<file path="config.mk">
export PLATFORM = ihp-sg13g2
export DESIGN_NAME = con_bus_sequencer
export DESIGN_NICKNAME = d
export VERILOG_FILES = /design/src/rtl/con_bus_sequencer_pkg.sv /design/src/rtl/con_bus_sequencer_coord_counter.sv /design/src/rtl/con_bus_sequencer.sv
export SDC_FILE = /design/constraint.sdc
export NUM_CORES = 1
export LEC_CHECK = 0
export BUFFER_PORTS_ARGS = -buffer_cell sg13g2_buf_2
export CORE_ASPECT_RATIO = 0.6
export CORE_UTILIZATION = 51
export CTS_BUF_LIST = sg13g2_buf_8
export CTS_CLUSTER_DIAMETER = 60
export DETAILED_ROUTE_END_ITERATION = 8
export GPL_ROUTABILITY_DRIVEN = 0
export HOLD_SLACK_MARGIN = 0.03
export PLACE_DENSITY = 0.83
export SKIP_CTS_REPAIR_TIMING = 1
export SLEW_MARGIN = 20
export SYNTH_ARGS = -nofsm -noshare
export SYNTH_HDL_FRONTEND = slang
export SYNTH_SLANG_ARGS = --single-unit
</file>
<file path="constraint.sdc">
create_clock -name clk -period 1.5 [get_ports clk]
set_input_delay 0.3 -clock clk [delete_from_list [all_inputs] [get_ports clk]]
set_output_delay 0.3 -clock clk [all_outputs]
set_load 0.02 [all_outputs]
</file>
<file path="src/rtl/con_bus_sequencer_pkg.sv">
// con_bus_sequencer_pkg: shared types and helpers for the con bus sequencer.
// Revision: 1.0
`default_nettype none

`ifndef CON_SEQ_CH_OK
`define CON_SEQ_CH_OK(n) (((n) % 3) == 0)
`endif

package con_bus_sequencer_pkg;

  typedef struct packed {
    int unsigned data_width;
    int unsigned fm_width;
    int unsigned fm_height;
    int unsigned out_channels;
    int unsigned k_beats;
    int unsigned x_beats;
  } config_t;

  typedef enum logic [2:0] {
    S_IDLE      = 3'd0,
    S_LOAD_K    = 3'd1,
    S_LOAD_X    = 3'd2,
    S_TURN_OUT  = 3'd3,
    S_DRIVE_OUT = 3'd4,
    S_TURN_IN   = 3'd5
  } con_seq_state_t;

  // Counters of size 1 or 2 still need a 1-bit register.
  function automatic int clog2_min1(input int n);
    return (n <= 2) ? 1 : $clog2(n);
  endfunction

  function automatic int beat_idx_w(input int k_beats, input int x_beats);
    return clog2_min1((k_beats > x_beats) ? k_beats : x_beats);
  endfunction

endpackage

`default_nettype wire

</file>
<file path="src/rtl/con_bus_sequencer_coord_counter.sv">
// coord_counter: nested ch (step 3) / x / y output-coordinate counters.
// Revision: 1.0
`default_nettype none

module coord_counter
  import con_bus_sequencer_pkg::*;
#(
  parameter int WIDTH  = 128,
  parameter int HEIGHT = 128,
  parameter int NB_CH  = 6,
  localparam int X_W   = clog2_min1(WIDTH),
  localparam int Y_W   = clog2_min1(HEIGHT),
  localparam int CH_W  = clog2_min1(NB_CH)
) (
  input  logic            clk,
  input  logic            arst_n,
  input  logic            clear_i,
  input  logic            advance_i,
  output logic [CH_W-1:0] ch_o,
  output logic [X_W-1:0]  x_o,
  output logic [Y_W-1:0]  y_o,
  output logic            ch_last_o,
  output logic            last_pixel_o
);

  logic [CH_W-1:0] ch_q, ch_d;
  logic [X_W-1:0]  x_q, x_d;
  logic [Y_W-1:0]  y_q, y_d;
  logic            w_x_last, w_y_last;

  assign ch_last_o    = (ch_q == CH_W'(NB_CH - 3));
  assign w_x_last     = (x_q == X_W'(WIDTH - 1));
  assign w_y_last     = (y_q == Y_W'(HEIGHT - 1));
  assign last_pixel_o = w_x_last && w_y_last;

  always_comb begin
    ch_d = ch_q;
    x_d  = x_q;
    y_d  = y_q;
    if (clear_i) begin
      ch_d = '0;
      x_d  = '0;
      y_d  = '0;
    end else if (advance_i) begin
      if (ch_last_o) begin
        ch_d = '0;
        if (w_x_last) begin
          x_d = '0;
          y_d = w_y_last ? '0 : y_q + Y_W'(1);
        end else begin
          x_d = x_q + X_W'(1);
        end
      end else begin
        ch_d = ch_q + CH_W'(3);
      end
    end
  end

  always_ff @(posedge clk) begin
    if (!arst_n) begin
      ch_q <= '0;
      x_q  <= '0;
      y_q  <= '0;
    end else begin
      ch_q <= ch_d;
      x_q  <= x_d;
      y_q  <= y_d;
    end
  end

  assign ch_o = ch_q;
  assign x_o  = x_q;
  assign y_o  = y_q;

endmodule

`default_nettype wire

</file>
<file path="src/rtl/con_bus_sequencer.sv">
// con_bus_sequencer: loads K/X beats from the shared con bus, then turns it around to drive results out.
// Revision: 1.0
`default_nettype none

module con_bus_sequencer
  import con_bus_sequencer_pkg::*;
#(
  parameter int DATA_WIDTH         = 16,
  parameter int FEATURE_MAP_WIDTH  = 128,
  parameter int FEATURE_MAP_HEIGHT = 128,
  parameter int OUTPUT_NB_CHANNELS = 6,
  parameter int K_BEATS            = 18,
  parameter int X_BEATS            = 3,
  localparam int IDX_W             = beat_idx_w(K_BEATS, X_BEATS),
  localparam int X_W               = clog2_min1(FEATURE_MAP_WIDTH),
  localparam int Y_W               = clog2_min1(FEATURE_MAP_HEIGHT),
  localparam int CH_W              = clog2_min1(OUTPUT_NB_CHANNELS)
) (
  input  logic                  clk,
  input  logic                  arst_n,
  input  logic                  start,
  output logic                  running,
  input  logic                  con_valid,
  output logic                  con_ready,
  input  logic [DATA_WIDTH-1:0] con_in_1,
  input  logic [DATA_WIDTH-1:0] con_in_2,
  input  logic [DATA_WIDTH-1:0] con_in_3,
  output logic [DATA_WIDTH-1:0] con_out_1,
  output logic [DATA_WIDTH-1:0] con_out_2,
  output logic [DATA_WIDTH-1:0] con_out_3,
  output logic                  dut_driving_cons,
  output logic                  last_load_K,
  output logic                  ld_k_en,
  output logic                  ld_x_en,
  output logic [IDX_W-1:0]      ld_idx,
  output logic [DATA_WIDTH-1:0] ld_data_1,
  output logic [DATA_WIDTH-1:0] ld_data_2,
  output logic [DATA_WIDTH-1:0] ld_data_3,
  input  logic                  res_valid,
  input  logic [DATA_WIDTH-1:0] res_data_1,
  input  logic [DATA_WIDTH-1:0] res_data_2,
  input  logic [DATA_WIDTH-1:0] res_data_3,
  output logic                  res_ready,
  output logic                  output_valid,
  output logic [X_W-1:0]        output_x,
  output logic [Y_W-1:0]        output_y,
  output logic [CH_W-1:0]       output_ch
);

  if (!`CON_SEQ_CH_OK(OUTPUT_NB_CHANNELS)) begin : g_ch_check
    $error("OUTPUT_NB_CHANNELS must be a multiple of 3");
  end

  con_seq_state_t        state_q, state_d;
  logic [IDX_W-1:0]      k_cnt_q, k_cnt_d;
  logic [IDX_W-1:0]      x_cnt_q, x_cnt_d;
  logic                  pix_done_q, pix_done_d;
  logic                  last_pix_q, last_pix_d;
  logic                  drive_q, drive_d;
  logic                  out_valid_q, out_valid_d;
  logic [DATA_WIDTH-1:0] out_1_q, out_1_d, out_2_q, out_2_d, out_3_q, out_3_d;
  logic [X_W-1:0]        out_x_q, out_x_d;
  logic [Y_W-1:0]        out_y_q, out_y_d;
  logic [CH_W-1:0]       out_ch_q, out_ch_d;

  logic                  w_cnt_clear, w_cnt_adv;
  logic [CH_W-1:0]       w_ch;
  logic [X_W-1:0]        w_x;
  logic [Y_W-1:0]        w_y;
  logic                  w_ch_last, w_last_pixel;

  coord_counter #(
    .WIDTH  (FEATURE_MAP_WIDTH),
    .HEIGHT (FEATURE_MAP_HEIGHT),
    .NB_CH  (OUTPUT_NB_CHANNELS)
  ) u_coord (
    .clk          (clk),
    .arst_n       (arst_n),
    .clear_i      (w_cnt_clear),
    .advance_i    (w_cnt_adv),
    .ch_o         (w_ch),
    .x_o          (w_x),
    .y_o          (w_y),
    .ch_last_o    (w_ch_last),
    .last_pixel_o (w_last_pixel)
  );

  always_comb begin
    state_d     = state_q;
    k_cnt_d     = k_cnt_q;
    x_cnt_d     = x_cnt_q;
    pix_done_d  = pix_done_q;
    last_pix_d  = last_pix_q;
    out_valid_d = 1'b0;
    out_1_d     = out_1_q;
    out_2_d     = out_2_q;
    out_3_d     = out_3_q;
    out_x_d     = out_x_q;
    out_y_d     = out_y_q;
    out_ch_d    = out_ch_q;
    con_ready   = 1'b0;
    res_ready   = 1'b0;
    ld_k_en     = 1'b0;
    ld_x_en     = 1'b0;
    ld_idx      = '0;
    last_load_K = 1'b0;
    w_cnt_clear = 1'b0;
    w_cnt_adv   = 1'b0;

    unique case (state_q)
      S_IDLE: begin
        if (start) begin
          state_d     = S_LOAD_K;
          k_cnt_d     = '0;
          x_cnt_d     = '0;
          pix_done_d  = 1'b0;
          last_pix_d  = 1'b0;
          w_cnt_clear = 1'b1;
        end
      end
      S_LOAD_K: begin
        con_ready   = 1'b1;
        last_load_K = (k_cnt_q == IDX_W'(K_BEATS - 1));
        if (con_valid) begin
          ld_k_en = 1'b1;
          ld_idx  = k_cnt_q;
          if (last_load_K) begin
            k_cnt_d = '0;
            state_d = S_LOAD_X;
          end else begin
            k_cnt_d = k_cnt_q + IDX_W'(1);
          end
        end
      end
      S_LOAD_X: begin
        con_ready = 1'b1;
        if (con_valid) begin
          ld_x_en = 1'b1;
          ld_idx  = x_cnt_q;
          if (x_cnt_q == IDX_W'(X_BEATS - 1)) begin
            x_cnt_d = '0;
            state_d = S_TURN_OUT;
          end else begin
            x_cnt_d = x_cnt_q + IDX_W'(1);
          end
        end
      end
      S_TURN_OUT: begin
        pix_done_d = 1'b0;
        state_d    = S_DRIVE_OUT;
      end
      S_DRIVE_OUT: begin
        // The pixel's final beat is on the bus this cycle; take no more results.
        if (pix_done_q) begin
          state_d = last_pix_q ? S_IDLE : S_TURN_IN;
        end else begin
          res_ready = 1'b1;
          if (res_valid) begin
            out_valid_d = 1'b1;
            out_1_d     = res_data_1;
            out_2_d     = res_data_2;
            out_3_d     = res_data_3;
            out_x_d     = w_x;
            out_y_d     = w_y;
            out_ch_d    = w_ch;
            w_cnt_adv   = 1'b1;
            if (w_ch_last) begin
              pix_done_d = 1'b1;
              last_pix_d = w_last_pixel;
            end
          end
        end
      end
      S_TURN_IN: begin
        x_cnt_d = '0;
        state_d = S_LOAD_X;
      end
      default: state_d = S_IDLE;
    endcase

    drive_d = (state_d == S_TURN_OUT) || (state_d == S_DRIVE_OUT);
  end

  always_ff @(posedge clk) begin
    if (!arst_n) begin
      state_q     <= S_IDLE;
      k_cnt_q     <= '0;
      x_cnt_q     <= '0;
      pix_done_q  <= 1'b0;
      last_pix_q  <= 1'b0;
      drive_q     <= 1'b0;
      out_valid_q <= 1'b0;
      out_1_q     <= '0;
      out_2_q     <= '0;
      out_3_q     <= '0;
      out_x_q     <= '0;
      out_y_q     <= '0;
      out_ch_q    <= '0;
    end else begin
      state_q     <= state_d;
      k_cnt_q     <= k_cnt_d;
      x_cnt_q     <= x_cnt_d;
      pix_done_q  <= pix_done_d;
      last_pix_q  <= last_pix_d;
      drive_q     <= drive_d;
      out_valid_q <= out_valid_d;
      out_1_q     <= out_1_d;
      out_2_q     <= out_2_d;
      out_3_q     <= out_3_d;
      out_x_q     <= out_x_d;
      out_y_q     <= out_y_d;
      out_ch_q    <= out_ch_d;
    end
  end

  assign running          = (state_q != S_IDLE);
  assign dut_driving_cons = drive_q;
  assign output_valid     = out_valid_q;
  assign output_x         = out_x_q;
  assign output_y         = out_y_q;
  assign output_ch        = out_ch_q;
  assign con_out_1        = out_1_q;
  assign con_out_2        = out_2_q;
  assign con_out_3        = out_3_q;
  assign ld_data_1        = (ld_k_en || ld_x_en) ? con_in_1 : '0;
  assign ld_data_2        = (ld_k_en || ld_x_en) ? con_in_2 : '0;
  assign ld_data_3        = (ld_k_en || ld_x_en) ? con_in_3 : '0;

endmodule

`default_nettype wire

</file>
<file path="ihp-sg13g2_excerpts/config.mk">
# From ihp-sg13g2/config.mk (excerpt)
# A value set with ?= is a default, which the design's own settings replace.
export DONT_USE_CELLS += \
sg13g2_lgcp_1 \
sg13g2_sighold \
sg13g2_slgcp_1 \
sg13g2_dfrbp_2
export MIN_ROUTING_LAYER    ?= Metal2
export MAX_ROUTING_LAYER    ?= Metal5
</file>
<file path="ihp-sg13g2_excerpts/tech.lef">
# From ihp-sg13g2/lef/sg13g2_tech.lef (excerpt)
LAYER Metal2
  TYPE ROUTING ;
  DIRECTION VERTICAL ;
  PITCH 0.48 ;
  WIDTH 0.20 ;
END Metal2
LAYER Metal3
  TYPE ROUTING ;
  DIRECTION HORIZONTAL ;
  PITCH 0.42 ;
  WIDTH 0.20 ;
END Metal3
LAYER Metal4
  TYPE ROUTING ;
  DIRECTION VERTICAL ;
  PITCH 0.48 ;
  WIDTH 0.20 ;
END Metal4
LAYER Metal5
  TYPE ROUTING ;
  DIRECTION HORIZONTAL ;
  PITCH 0.42 ;
  WIDTH 0.20 ;
END Metal5
# From ihp-sg13g2/lef/sg13g2_stdcell.lef (excerpt)
SITE CoreSite
  CLASS CORE ;
  SIZE 0.48 BY 3.78 ;
END CoreSite
</file>
<file path="ihp-sg13g2_excerpts/setRC.tcl">
# From ihp-sg13g2/setRC.tcl (excerpt)
# Resistance in kohm and capacitance in pF, per um of wire. Final timing uses extracted values instead.
set_layer_rc -layer Metal2 -resistance 2.53519E-03 -capacitance 1.69121E-04
set_layer_rc -layer Metal3 -resistance 1.54329E-03 -capacitance 1.82832E-04
set_layer_rc -layer Metal4 -resistance 6.31424E-04 -capacitance 1.66454E-04
set_layer_rc -layer Metal5 -resistance 6.84051E-04 -capacitance 8.57431E-05
set_wire_rc -signal -resistance 2.07259E-03 -capacitance 1.73072E-04
set_wire_rc -clock -resistance 2.48603E-03 -capacitance 1.44812E-04
</file>
<file path="ihp-sg13g2_excerpts/cells.lib">
/* Parts of the Liberty data used for synthesis and timing (excerpt, values as in the source). It
   holds, for a selection of cell families, the type with the most total area after synthesis of the
   first run. Some cells of the worst setup path after layout of the first run are included. Delay
   tables are given for some arcs of that path, cut to the rows and columns near its slews and
   loads. Where several tables fit an arc's edges, the slowest sets its delay; tables that set no
   delay on this path are left out. Other cells, attributes and tables are omitted. */
/* ihp-sg13g2/lib/sg13g2_stdcell_typ_1p20V_25C.lib */
library (sg13g2_stdcell_typ_1p20V_25C) {
  delay_model : table_lookup;
  capacitive_load_unit (1,pf);
  leakage_power_unit : "1pW";
  time_unit : "1ns";
  voltage_unit : "1V";
  input_threshold_pct_fall : 50;
  input_threshold_pct_rise : 50;
  nom_temperature : 25;
  nom_voltage : 1.2;
  output_threshold_pct_fall : 50;
  output_threshold_pct_rise : 50;
  slew_lower_threshold_pct_fall : 20;
  slew_lower_threshold_pct_rise : 20;
  slew_upper_threshold_pct_fall : 80;
  slew_upper_threshold_pct_rise : 80;
  operating_conditions (sg13g2_stdcell_typ_1p20V_25C) {
    process : 1;
    temperature : 25;
    voltage : 1.2;
  }
  lu_table_template (TIMING_DELAY_7x7ds1) {
    variable_1 : input_net_transition;
    variable_2 : total_output_net_capacitance;
  }
  cell (sg13g2_a21oi_1) {
    area : 9.072;
    cell_leakage_power : 114.477;
    pin (Y) {
      direction : "output";
      function : "!((A1*A2)+B1)";
    }
    pin (A1) {
      direction : "input";
      capacitance : 0.00301392;
    }
    pin (A2) {
      direction : "input";
      capacitance : 0.00304949;
    }
    pin (B1) {
      direction : "input";
      capacitance : 0.00287829;
    }
  }
  cell (sg13g2_and2_1) {
    area : 9.072;
    cell_leakage_power : 137.61;
    pin (X) {
      direction : "output";
      function : "(A*B)";
      timing () {
        related_pin : "A";
        timing_sense : positive_unate;
        timing_type : combinational;
        cell_rise (TIMING_DELAY_7x7ds1) {
          index_1 ("0.0186, 0.0966");
          index_2 ("0.001, 0.0234");
          values ( \
            "0.0662975, 0.135082", \
            "0.0984872, 0.168245" \
          );
        }
      }
    }
    pin (A) {
      direction : "input";
      capacitance : 0.00254256;
    }
    pin (B) {
      direction : "input";
      capacitance : 0.00253612;
    }
  }
  cell (sg13g2_buf_8) {
    area : 23.5872;
    pin (X) {
      direction : "output";
      function : "A";
      timing () {
        related_pin : "A";
        timing_sense : positive_unate;
        timing_type : combinational;
        cell_rise (TIMING_DELAY_7x7ds1) {
          index_1 ("0.0186, 0.0966, 0.174");
          index_2 ("0.001, 0.1872");
          values ( \
            "0.0558704, 0.128711", \
            "0.0936785, 0.167695", \
            "0.118276, 0.194256" \
          );
        }
      }
    }
    pin (A) {
      direction : "input";
      capacitance : 0.00856578;
    }
  }
  cell (sg13g2_dfrbpq_1) {
    area : 48.9888;
    cell_leakage_power : 510.516;
    pin (Q) {
      direction : "output";
      function : "IQ";
    }
    pin (CLK) {
      direction : "input";
      capacitance : 0.00276968;
    }
    pin (D) {
      direction : "input";
      capacitance : 0.00141962;
    }
    pin (RESET_B) {
      direction : "input";
      capacitance : 0.00508666;
    }
    ff (IQ,IQN) {
      clear : "RESET_B'";
      clocked_on : "CLK";
      next_state : "D";
    }
  }
  cell (sg13g2_dfrbpq_2) {
    area : 50.8032;
    pin (Q) {
      direction : "output";
      function : "IQ";
      timing () {
        related_pin : "CLK";
        timing_sense : non_unate;
        timing_type : rising_edge;
        cell_fall (TIMING_DELAY_7x7ds1) {
          index_1 ("0.0186, 0.0966, 0.174");
          index_2 ("0.001, 0.0468");
          values ( \
            "0.166796, 0.229169", \
            "0.204373, 0.266674", \
            "0.229688, 0.291984" \
          );
        }
      }
    }
    pin (CLK) {
      direction : "input";
      capacitance : 0.00277906;
    }
    pin (D) {
      direction : "input";
      capacitance : 0.00142328;
    }
    pin (RESET_B) {
      direction : "input";
      capacitance : 0.00513072;
    }
    ff (IQ,IQN) {
      clear : "RESET_B'";
      clocked_on : "CLK";
      next_state : "D";
    }
  }
  cell (sg13g2_mux2_1) {
    area : 18.144;
    cell_leakage_power : 246.339;
    pin (X) {
      direction : "output";
      function : "(!S*A0)+(S*A1)";
    }
    pin (A0) {
      direction : "input";
      capacitance : 0.00278055;
    }
    pin (A1) {
      direction : "input";
      capacitance : 0.00288461;
    }
    pin (S) {
      direction : "input";
      capacitance : 0.00505031;
    }
  }
  cell (sg13g2_nand3_1) {
    area : 9.072;
    cell_leakage_power : 87.1848;
    pin (Y) {
      direction : "output";
      function : "!(A*B*C)";
    }
    pin (A) {
      direction : "input";
      capacitance : 0.00287977;
    }
    pin (B) {
      direction : "input";
      capacitance : 0.00300949;
    }
    pin (C) {
      direction : "input";
      capacitance : 0.00297917;
    }
  }
  cell (sg13g2_nor2_2) {
    area : 10.8864;
    pin (Y) {
      direction : "output";
      function : "!(A+B)";
      timing () {
        related_pin : "A";
        timing_sense : negative_unate;
        timing_type : combinational;
        cell_rise (TIMING_DELAY_7x7ds1) {
          index_1 ("0.0186, 0.0966, 0.174");
          index_2 ("0.001, 0.0234, 0.039");
          values ( \
            "0.0393946, 0.106203, 0.15156", \
            "0.0627281, 0.136898, 0.183051", \
            "0.0745904, 0.16073, 0.209575" \
          );
        }
      }
    }
    pin (A) {
      direction : "input";
      capacitance : 0.00580332;
    }
    pin (B) {
      direction : "input";
      capacitance : 0.00560432;
    }
  }
  cell (sg13g2_xnor2_1) {
    area : 14.5152;
    pin (Y) {
      direction : "output";
      function : "!(A^B)";
      timing () {
        related_pin : "B";
        timing_sense : positive_unate;
        timing_type : combinational;
        when : "A";
        cell_fall (TIMING_DELAY_7x7ds1) {
          index_1 ("0.0186, 0.0966");
          index_2 ("0.001, 0.0234, 0.039");
          values ( \
            "0.0719399, 0.16319, 0.226812", \
            "0.103958, 0.197621, 0.261463" \
          );
        }
      }
    }
    pin (A) {
      direction : "input";
      capacitance : 0.00562179;
    }
    pin (B) {
      direction : "input";
      capacitance : 0.00508831;
    }
  }
}
</file>
# [Word-level counts from Yosys, hierarchy flattened]
# Cells that the tools add are included.
[op_classes] n_mux=45 n_lt_le_gt_ge=0 n_eq_ne=18 n_shift=0 n_div=0 n_reduce_logical=18 n_bitwise=2 mul=0 n_addsub=5
[op_table] op="$mux W16" n=3
[op_table] op="$mux W5" n=7
[op_table] op="$mux W3" n=8
[op_table] op="$pmux W5 S2" n=2
[op_table] op="$mux W1" n=19
[op_table] op="$pmux W3 S6" n=1
[op_table] op="$pmux W5 S3" n=1
[op_table] op="$add A7 B1 Y7 const B" n=2
[op_table] op="$eq A7 B7 Y1 const B" n=2
[op_table] op="$mux W7" n=2
[op_table] op="$eq A3 B2 Y1 const B" n=4
[op_table] op="$reduce_and A3 Y1" n=4
[op_table] op="$add A5 B1 Y5 const B" n=2
[op_table] op="$ne A2 B2 Y1 const B" n=5
[op_table] op="$eq A3 B3 Y1 const B" n=3
[op_table] op="$reduce_bool A3 Y1" n=3
[op_table] op="$eq A5 B2 Y1 const B" n=1
[op_table] op="$eq A5 B5 Y1 const B" n=1
[op_table] op="$reduce_and A5 Y1" n=1
[op_table] op="$reduce_and A2 Y1" n=2
[op_table] op="$reduce_bool A2 Y1" n=2
[op_table] op="$reduce_or A2 Y1" n=2
[op_table] op="$add A3 B2 Y3 const B" n=1
[op_table] op="$eq A3 B1 Y1 const B" n=1
[op_table] op="other kinds (7)" n=9
[totals] regBits=99 latch_bits=0 memories=0 rom_bits=0 ram_bits=0

# [Depth between registers and ports, before layout]
# Gate-level depths: netlist of the first run.
[logic_depth] word_depth=6 mapped_depth=8 depth_no_buf=5

# [Modules after synthesis]
# A second synthesis of the first run with hierarchy kept.
[unflattened] cells_unflattened=524 hier_area_um2=9570.7
[modules_own_cells] module="con_bus_sequencer" area_each_um2=7861.5 cells_each=423 seq_area_each_um2=4017.1 n_inst=1
[modules_own_cells] module="coord_counter" area_each_um2=1709.2 cells_each=101 seq_area_each_um2=832.8 n_inst=1

# [Worst setup path after synthesis of the first run]
# Ideal clock, no wire load.
[synth_timing] path_kind="register to output" startpoint="reg state_q[1]" endpoint="out ld_data_2[10]" setup_slack_ns=0.077 t_required_ns=1.200 stages_incl_launch_ff=9 arrival_time_ns=1.123 cell_sequence="dfrbpq_1 > buf_2 > xnor2_1 > nor2_1 > and2_1 > buf_1 > buf_2 > buf_2 > and2_1"
[synth_via] elab_chain_cells=4 elab_cells_between_ends=6 cone_classes="eq/ne: 2; mux: 3; reduce/logical: 1"
[synth_rtl] element="from (decl)" line_no="con_bus_sequencer.sv:54" rtl="con_seq_state_t state_q, state_d;"
[synth_rtl] element="from (signal assigned)" line_no="con_bus_sequencer.sv:200" rtl="state_q <= state_d;"
[synth_rtl] element="$eq A3 B1 Y1 or $eq A3 B2 Y1 (tied branches)" line_no="con_bus_sequencer.sv:110" rtl="unique case (state_q)"
[synth_rtl] element="$mux W1" line_no="con_bus_sequencer.sv:110"
[synth_rtl] element="$logic_or A1 B1 Y1 (*)" line_no="con_bus_sequencer.sv:226" rtl="assign ld_data_2 = (ld_k_en || ld_x_en) ? con_in_2 : '0;"
[synth_rtl] element="$mux W16 (*)" line_no="con_bus_sequencer.sv:226"
[synth_rtl] element="to (decl)" line_no="con_bus_sequencer.sv:37" rtl="output logic [DATA_WIDTH-1:0] ld_data_2,"
# Mark *: on every way between the ends. The rest lies on a longest branch, timed or not.

# [Final worst setup path of the first run]
[layout_timing] startpoint="reg state_q[0]" endpoint="out ld_data_2[10]"
# The elaborated chain is that of the path after synthesis.

# [The excerpt's cells in the synthesized netlist of the first run]
[synth_cell_usage] cell_type="dfrbpq_1" n=99 total_area_um2=4849.9
[synth_cell_usage] cell_type="and2_1" n=78 total_area_um2=707.6
[synth_cell_usage] cell_type="a21oi_1" n=67 total_area_um2=607.8
[synth_cell_usage] cell_type="nand3_1" n=62 total_area_um2=562.5
[synth_cell_usage] cell_type="mux2_1" n=27 total_area_um2=489.9
[synth_cell_usage] cell_type="xnor2_1" n=2 total_area_um2=29.0
[synth_cell_usage] cell_type="nor2_2" n=1 total_area_um2=10.9
[synth_cell_usage] cell_type="types not in the excerpt (24)" n=250 total_area_um2=2146.2
[synth_cell_usage] cell_type="all cells" n=586 total_area_um2=9403.8

# [Cell delays on the worst setup path of the routed design of the first run]
# Loads are pin plus wire capacitance. Wire resistance can move a delay away from a plain table lookup.
[layout_path_start] path_kind="register to output" launch_clock_arrival_ns=0.2290
[layout_arcs] cell_type="dfrbpq_2" pins="CLK->Q" edges="rise->fall" input_wire_delay_ns=0.0000 input_transition_ns=0.0334 fanout=4 load_pF=0.0146 arc_delay_ns=0.1925 out_arrival_ns=0.4214
[layout_arcs] cell_type="xnor2_1" pins="B->Y" edges="fall->fall" input_wire_delay_ns=0.0001 input_transition_ns=0.0354 fanout=1 load_pF=0.0075 arc_delay_ns=0.1054 out_arrival_ns=0.5269
[layout_arcs] cell_type="nor2_2" pins="A->Y" edges="fall->rise" input_wire_delay_ns=0.0001 input_transition_ns=0.0627 fanout=2 load_pF=0.0073 arc_delay_ns=0.0724 out_arrival_ns=0.5994
[layout_arcs] cell_type="and2_2" pins="A->X" edges="rise->rise" input_wire_delay_ns=0.0000 input_transition_ns=0.0507 fanout=4 load_pF=0.0273 arc_delay_ns=0.1417 out_arrival_ns=0.7412
[layout_arcs] cell_type="buf_8" pins="A->X" edges="rise->rise" input_wire_delay_ns=0.0004 input_transition_ns=0.0714 fanout=5 load_pF=0.0343 arc_delay_ns=0.0944 out_arrival_ns=0.8360
[layout_arcs] cell_type="buf_16" pins="A->X" edges="rise->rise" input_wire_delay_ns=0.0006 input_transition_ns=0.0317 fanout=8 load_pF=0.0465 arc_delay_ns=0.0710 out_arrival_ns=0.9076
[layout_arcs] cell_type="buf_16" pins="A->X" edges="rise->rise" input_wire_delay_ns=0.0013 input_transition_ns=0.0255 fanout=8 load_pF=0.0417 arc_delay_ns=0.0672 out_arrival_ns=0.9761
[layout_arcs] cell_type="and2_1" pins="A->X" edges="rise->rise" input_wire_delay_ns=0.0010 input_transition_ns=0.0242 fanout=1 load_pF=0.0130 arc_delay_ns=0.1054 out_arrival_ns=1.0825
[layout_arcs] cell_type="buf_8" pins="A->X" edges="rise->rise" input_wire_delay_ns=0.0002 input_transition_ns=0.0637 fanout=1 load_pF=0.0242 arc_delay_ns=0.0868 out_arrival_ns=1.1695
[layout_path_end] arrival_time_ns=1.1700 t_required_ns=1.2000 setup_slack_ns=0.0300

==> flow_summary.ini, run 1 <==
[outcome]
status = complete, but fails checks
violations = fanout limit

[yosys]
seq_area_frac_synth = 0.516
netlist_area_um2 = 9400
syn_avg_cell_area_um2 = 16.0
syn-instance-count = 586
ys_warn_count = 1
synth.distinct_cells = 31
ys_seq_elements = 99

[routing]
routed-wl-metal3_um = 10500
first_iter_violations = 328
routed-via-count = 5323
drt_wl_total_um = 25000
drt_pre_antenna_iters = 5
wl_per_cell_um = 26.0
metal2Wirelength_um = 13700
final_antenna_net_count = 0
drc = 0
dr_wl_metal4_um = 727
viasPerCell = 5.54

[sta]
fin_crit_sh = 0.980
worst_slew_pin_slew_ps = 353
finClkSkew_ps = 6.25
fmax_mhz = 680
slew_headroom = 0.859
rsz0062_at_grt = true
hold_viol = 0
slew_viol_final = 0
drv_fanout = 1
setup_viol = 0
period_minus_slack_ps = 1470

[finish]
stdcell_count = 961
antennaDiodeCount = 0
nets = 1051
multi_input_area_um2 = 4050
final_cell_mix = buf_2 (229), tiehi (99), dfrbpq_1 (97)
regArea_um2 = 4850
syn2layout_area_growth_pct = 40.1
drive_above_1_share = 0.299
fill_cells = 772
layout_commonest_cell = buf_2

[job]
drv_cap = 0

[pwr]
powerDensity_nw_per_um2 = 420
finalPower_mw = 5.54
vdd_drop_max_mv = 6.65
power.leakage_nw = 390

[setup_path]
crit_slowest_cell = dfrbpq_2
r2r-start = state_q[2]$_SDFF_PN0_
crit_path_start = state_q[0]$_SDFF_PN0_
start_kind = flop
crit_buf_inv = 4
end_kind = output port
crit_type = flop to output port
cp_max_fo = 8
cp_slowest_stage_delay_ps = 190
worstPathArrival_ps = 1170
cp_top_family = simple AND/OR/NAND/NOR gates
cp_cell_sequence = xnor2_1 > nor2_2 > and2_2 > buf_8 > buf_16 > buf_16 > and2_1 > buf_8
worstPathRequired_ps = 1200

[floorplanning]
row_count = 27
die_y_um = 140
n_tap_cell = 0
dieWidth_um = 210
design.core.area_um2 = 17800
dieArea_um2 = 29500
io_pins = 227
start_util = 0.527

[worst_hold_path]
min_from = res_data_3[5]
hold_path_class = primary input to flop

[cts]
cts_made_buffers = 17
insertion_delay_ps = 230
cts_tree = done
cts.sinks = 99
clkTransAtPathRegs_ps = 30
clk_path_buf_depth = 2
clockRootBuffer = buf_8
htreeDepth = 4

[global_route]
antenna_found_initial = 0
grt_pass1_wl_um = 36800
grt_util_all_layers = 0.109
grt_pass1_vias = 5333
grt_start_max_net_pins = 17
grt_overflow = 0

[placement]
dpl.hpwl_um = 20200
io_buffer_count = 226
dpl.cell_count = 925
[power by group]
part | switching (mW) | internal [mW] | total, mW
Sequential | 0.00550 | 3.58 | 3.58
Clock | 0.672 | 0.853 | 1.53
Combinational | 0.232 | 0.197 | 0.429
Total | 0.910 | 4.63 | 5.54
[routing by layer]
| layer | share of wire | GRT usage | up-vias |
|---|---|---|---|
| Metal1 | - | - | 2695 |
| Metal5 | 0.0036 | 0 | - |
| Metal3 | 0.42 | 0.169 | 142 |
| Metal2 | 0.55 | 0.282 | 2480 |
| Metal4 | 0.029 | 0 | 6 |
[cell families after synthesis]
| kind of cell | after synthesis | synth area share |
|---|---|---|
| AOI/OAI and AO/OA | 98 | 0.0988 |
| muxes | 27 | 0.0521 |
| and+or+nand+nor | 287 | 0.271 |
| DFF | 99 | 0.516 |
| xor gates and xnor gates | 4 | 0.00617 |
| buffers and inverters | 70 | 0.0554 |
| other | 1 | 0.000772 |
[flip-flops by register name (all words and copies together), names as in the netlist]
name / cells
pix_done_q: 1
u_coord.x_o: 7
last_pix_q: 1
state_q: 3
k_cnt_q: 5
output_y: 7
con_out_2: 16
x_cnt_q: 5
output_x: 7
output_ch: 3
con_out_3: 16
u_coord.y_o: 7
con_out_1: 16
output_valid: 1
dut_driving_cons: 1
u_coord.ch_o: 3
[worst register-to-register path, delay by kind of cell, from the launching register on]
family / cells / stage delay (ps)
AND/OR/NAND/NOR: 3 / 470
buffers and inverters: 4 / 470
flip-flops: 1 / 200
AO/OA/AOI/OAI: 1 / 110
[layout make-up]
cell class | count | area share
tie | 99 | 0.0545
clock inverter | 13 | 0.00537
clock buffer | 17 | 0.0304
inverter | 15 | 0.00675
timing repair buffer | 302 | 0.227
multi-input combinational | 416 | 0.308
sequential | 99 | 0.368
[final timing paths]
path	end	slack, ps	depth (start not counted)
setup reg to reg	u_coord.x_o[1]$_SDFFE_PP0P_	130	8
setup / recovery	ld_data_2[10]	30	8
hold reg to reg	output_y[6]$_SDFFE_PN0P_	300	2
hold / removal	con_out_3[5]$_SDFFE_PN0P_	240	3
[Yosys cell counts (all sizes together)]
cell / instances / area share
dfrbpq: 99 / 0.52
and2: 78 / 0.075
a21oi: 67 / 0.065
nand3: 62 / 0.060
nand2: 59 / 0.046
buf: 55 / 0.047
mux2: 27 / 0.052
nor2: 27 / 0.021
o21ai: 18 / 0.017
inv: 15 / 0.0087
nor2b: 11 / 0.011
nand4: 10 / 0.012
or3: 9 / 0.012
nand2b: 8 / 0.0077
a22oi: 7 / 0.0081
nor3: 6 / 0.0058
nor4: 5 / 0.0058
or2: 4 / 0.0039
a21o: 3 / 0.0041
a221oi: 3 / 0.0046
nand3b: 3 / 0.0041
and3: 2 / 0.0027
and4: 2 / 0.0031
xnor2: 2 / 0.0031
xor2: 2 / 0.0031
or4: 1 / 0.0015
tiehi: 1 / 0.00077
[per-stage QoR]
stage,instance area (um^2),worst slack (ps),util,hold slack (ps),setup TNS [ps]
6_report,13200,30.0,0.739,240,0
5_1_grt,13200,-52.4,0.739,210,-538
4_1_cts,12800,-230,0.718,225,-4670
3_5_place_dp,12300,34.8,0.691,290,0
3_3_place_gp,12300,155,0.691,286,0
2_1_floorplan,10100,77.0,-,275,0
Power figures use the tool's default switching activity.
==> inputs of run 2 (changes only) <==
Settings changed: RECOVER_POWER set to 100.
==> flow_summary.ini, run 2 (synthesis results as in run 1) <==
[cts]
cts.sinks = 99
cts_made_buffers = 17
insertion_delay_ps = 230
clkTransAtPathRegs_ps = 30
cts_tree = done
clk_path_buf_depth = 2
clockRootBuffer = buf_8
htreeDepth = 4

[pwr]
p_switching_mw = 0.913
powerDensity_nw_per_um2 = 425
seqPwrFrac = 0.647
internal_power_mw = 4.63
sw_frac_of_total = 0.165
p_comb_frac = 0.078
vdd_drop_max_mv = 6.69
power.leakage_nw = 388
finalPower_mw = 5.54
power_frac_clock = 0.276

[global_route]
grt_pass1_wl_um = 36800
grt_start_max_net_pins = 17
grt_util_all_layers = 0.109
antenna_found_initial = 0
grt_pass1_vias = 5333
grt_overflow = 0

[routing]
routed-wl-metal3_um = 10400
final_antenna_net_count = 0
viasPerCell = 5.52
drt_pre_antenna_iters = 5
dr_wl_metal4_um = 686
wl_per_cell_um = 25.8
drc = 0
routed-via-count = 5308
metal2Wirelength_um = 13700
drt_wl_total_um = 24800
first_iter_violations = 362

[finish]
final_core_util = 0.732
stdcell_count = 961
final_cell_mix = buf_2 (162), buf_1 (116), tiehi (99)
layout_commonest_cell = buf_2
syn2layout_area_growth_pct = 38.8
antennaDiodeCount = 0
postLayoutCellArea_um2 = 13100
nets = 1051
drive_above_1_share = 0.229
fill_cells = 806

[setup_path]
worstPathRequired_ps = 1200
start_kind = flop
worstPathArrival_ps = 1170
end_kind = output port
cp_max_fo = 8
crit_type = flop to output port

[sta]
drv_fanout = 1
period_minus_slack_ps = 1470
fmax_mhz = 681
slew_headroom = 0.858
slew_viol_final = 0
hold_viol = 0
finalSetupTns_ps = 0
worst_slew_pin_slew_ps = 355
rsz0062_at_grt = true
worst_hold_slack_ps = 240
setup_ws_ps = 30.9
setup_viol = 0
finClkSkew_ps = 6.26
fin_crit_sh = 0.979

[worst_hold_path]
hold_path_class = primary input to flop

[floorplanning]
die_y_um = 140
io_pins = 227
row_count = 27
n_tap_cell = 0
dieWidth_um = 210
start_util = 0.527
dieArea_um2 = 29500
design.core.area_um2 = 17800

[placement]
place_area_um2 = 12300
post-place-ws_ps = 34.8
dpl.cell_count = 925
dpl.hpwl_um = 20200
io_buffer_count = 226

[job]
drv_cap = 0

[outcome]
status = complete, but fails checks
violations = fanout limit
## run 2: cell count changes in the layout (fill, tap and decap cells not counted)
| cell | before | now |
|---|---|---|
| buf_2 | 229 | 162 |
| buf_1 | 49 | 116 |
## run 2: layout make-up
type                    instances  area, um^2  area share
flip-flops and latches         99        4850       0.372
multi-input cells             416        4050       0.310
repair buffers                302        2870       0.220
tie cells                      99         719      0.0551
clock buffers                  17         401      0.0307
inverters                      15        88.9     0.00681
clock inverters                13        70.8     0.00542
## run 2: final timing paths
| path | startpoint | end | slack, ps | depth (start not counted) |
|---|---|---|---|---|
| worst max-delay path | state_q[0]$_SDFF_PN0_ | ld_data_2[10] | 30 | 8 |
| worst min-delay path | res_data_3[5] | con_out_3[5]$_SDFFE_PN0P_ | 240 | 3 |
| worst max register to register | state_q[2]$_SDFF_PN0_ | u_coord.x_o[1]$_SDFFE_PP0P_ | 130 | 8 |
| worst min register to register | output_y[6]$_SDFFE_PN0P_ | output_y[6]$_SDFFE_PN0P_ | 300 | 2 |
## run 2: layer usage
layer	up-vias	part of all wire	GRT usage
Metal1	2698	-	-
Metal5	-	0.0020	0
Metal3	140	0.42	0.169
Metal2	2468	0.55	0.282
Metal4	2	0.028	0
## run 2: power by group through the flow
| stage | Clock, mW | Combinational [mW] | Sequential [mW] |
|---|---|---|---|
| floorplan | 0 | 0.197 | 3.62 |
| global placement | 0 | 0.360 | 3.62 |
| detailed placement | 0 | 0.372 | 3.62 |
| CTS | 1.56 | 0.374 | 3.58 |
| global route | 1.66 | 0.463 | 3.58 |
| finish | 1.53 | 0.430 | 3.58 |
## run 2: worst max-delay path, stage by stage (launching register included)
cell      delay [ps]
dfrbpq_2         190
xnor2_1          100
nor2_2            70
and2_2           140
buf_8             90
buf_16            70
buf_16            70
and2_1           110
buf_8             90
==> inputs of run 3 (changes only) <==
Settings changed: CORE_UTILIZATION 51 to 30, PLACE_DENSITY 0.83 to not set.
==> flow_summary.ini, run 3 (synthesis results as in run 1) <==
[finish]
final_core_util = 0.432
antennaDiodeCount = 0
postLayoutCellArea_um2 = 13000
syn2layout_area_growth_pct = 38.6
stdcell_count = 972
drive_above_1_share = 0.218
layout_commonest_cell = buf_2
nets = 1062
final_cell_mix = buf_2 (166), buf_1 (129), tiehi (99)

[placement]
dpl.cell_count = 932
place_area_um2 = 12400
io_buffer_count = 226
dpl.hpwl_um = 19800

[sta]
period_minus_slack_ps = 1460
drv_fanout = 1
finClkSkew_ps = 5.46
hold_viol = 0
fmax_mhz = 684
rsz0062_at_grt = true
fin_crit_sh = 0.975
slew_viol_final = 0
setup_viol = 0
finalSetupTns_ps = 0
worst_slew_pin_slew_ps = 328
slew_headroom = 0.869

[setup_path]
worstPathArrival_ps = 1160
r2r-start = state_q[1]$_SDFF_PN0_
crit_type = flop to output port
ff2ff_path_depth = 9
r2r_setup_slack_ps = 150
cp_max_fo = 7
end_kind = output port
worstPathRequired_ps = 1200
start_kind = flop
reg2reg_to = u_coord.y_o[0]$_SDFFE_PP0P_

[floorplanning]
dieWidth_um = 264
io_pins = 227
row_count = 35
start_util = 0.312
design.core.area_um2 = 30200
die_y_um = 172
n_tap_cell = 0
dieArea_um2 = 45400

[global_route]
grt_pass1_wl_um = 35400
grt_util_all_layers = 0.0683
grt_overflow = 0
antenna_found_initial = 0
grt_start_max_net_pins = 17
grt_pass1_vias = 5176

[pwr]
p_switching_mw = 0.943
sw_frac_of_total = 0.170
internal_power_mw = 4.62
vdd_drop_max_mv = 6.36
seqPwrFrac = 0.644
power.leakage_nw = 1130
p_comb_frac = 0.074
power_frac_clock = 0.283
powerDensity_nw_per_um2 = 427

[cts]
clockRootBuffer = buf_8
insertion_delay_ps = 240
cts_made_buffers = 17
htreeDepth = 4
clkTransAtPathRegs_ps = 40
cts_tree = done
clk_path_buf_depth = 2
cts.sinks = 99

[routing]
drt_pre_antenna_iters = 4
drt_wl_total_um = 24200
routed-via-count = 5010
viasPerCell = 5.15
first_iter_violations = 187
wl_per_cell_um = 24.9
final_antenna_net_count = 0
drc = 0

[outcome]
violations = fanout limit
status = complete, but fails checks

[worst_hold_path]
whs_path_depth = 3
hold_path_class = primary input to flop
min_from = res_data_1[7]
hold_end = con_out_1[7]$_SDFFE_PN0P_

[job]
drv_cap = 0
run 3: cell types whose count changed in the layout (fill, tap and decap cells not counted), sizes merged:
cell	previous run	this run
buf	319	330
run 3: how the worst max path moves through the flow:
| stage | from | end | slack, ps |
|---|---|---|---|
| after detailed placement | res_valid | u_coord.y_o[0]$_SDFFE_PP0P_ | 90 |
| after global placement | state_q[0]$_SDFF_PN0_ | con_out_2[1]$_SDFFE_PN0P_ | 130 |
| after CTS | state_q[1]$_SDFF_PN0_ | ld_data_3[3] | -170 |
| after floorplan | state_q[1]$_SDFF_PN0_ | ld_data_2[10] | 80 |
| after global routing | state_q[1]$_SDFF_PN0_ | ld_data_1[7] | -40 |
| final | state_q[1]$_SDFF_PN0_ | ld_data_1[7] | 40 |
run 3: worst max-delay path: stages (launching register included):
cell and delay (ps):
dfrbpq_2 200, xnor2_1 110, nor2_2 80, and2_2 130, buf_8 90, buf_16 70
buf_16 60, and2_1 100, buf_8 90
run 3: power by group through the flow:
| stage | registers, mW | logic [mW] | clock network (mW) |
|---|---|---|---|
| 6_report | 3.58 | 0.409 | 1.57 |
| 3_5_place_dp | 3.62 | 0.368 | 0 |
| 5_1_grt | 3.58 | 0.446 | 1.74 |
| 4_1_cts | 3.58 | 0.369 | 1.64 |
| 3_3_place_gp | 3.62 | 0.367 | 0 |
| 2_1_floorplan | 3.62 | 0.197 | 0 |
run 3: layout make-up:
class | instances | area, um^2
sequential | 99 | 4860
inverter | 15 | 83.5
clock inverter | 13 | 70.8
fill | 1907 | 17100
tie | 99 | 719
timing repair buffer | 313 | 2860
multi-input combinational | 416 | 4040
clock buffer | 17 | 401
run 3: stage by stage:
step / power, mW / setup slack (ps) / hold WS (ps)
final: 5.56 / 37.4 / 238
after global routing: 5.77 / -38.2 / 212
after CTS: 5.58 / -173 / 210
after detailed placement: 3.99 / 87.3 / 291
after global placement: 3.99 / 129 / 285
after floorplan: 3.81 / 77.0 / 275
run 3: routing by layer:
metal | global-route usage | vias to the layer above | wire length, um
Metal2 | 0.151 | 2260 | 12400
Metal3 | 0.124 | 32 | 11700
Metal4 | 0 | 2 | 122
Metal1 | - | 2716 | -
Metal5 | 0 | - | 3
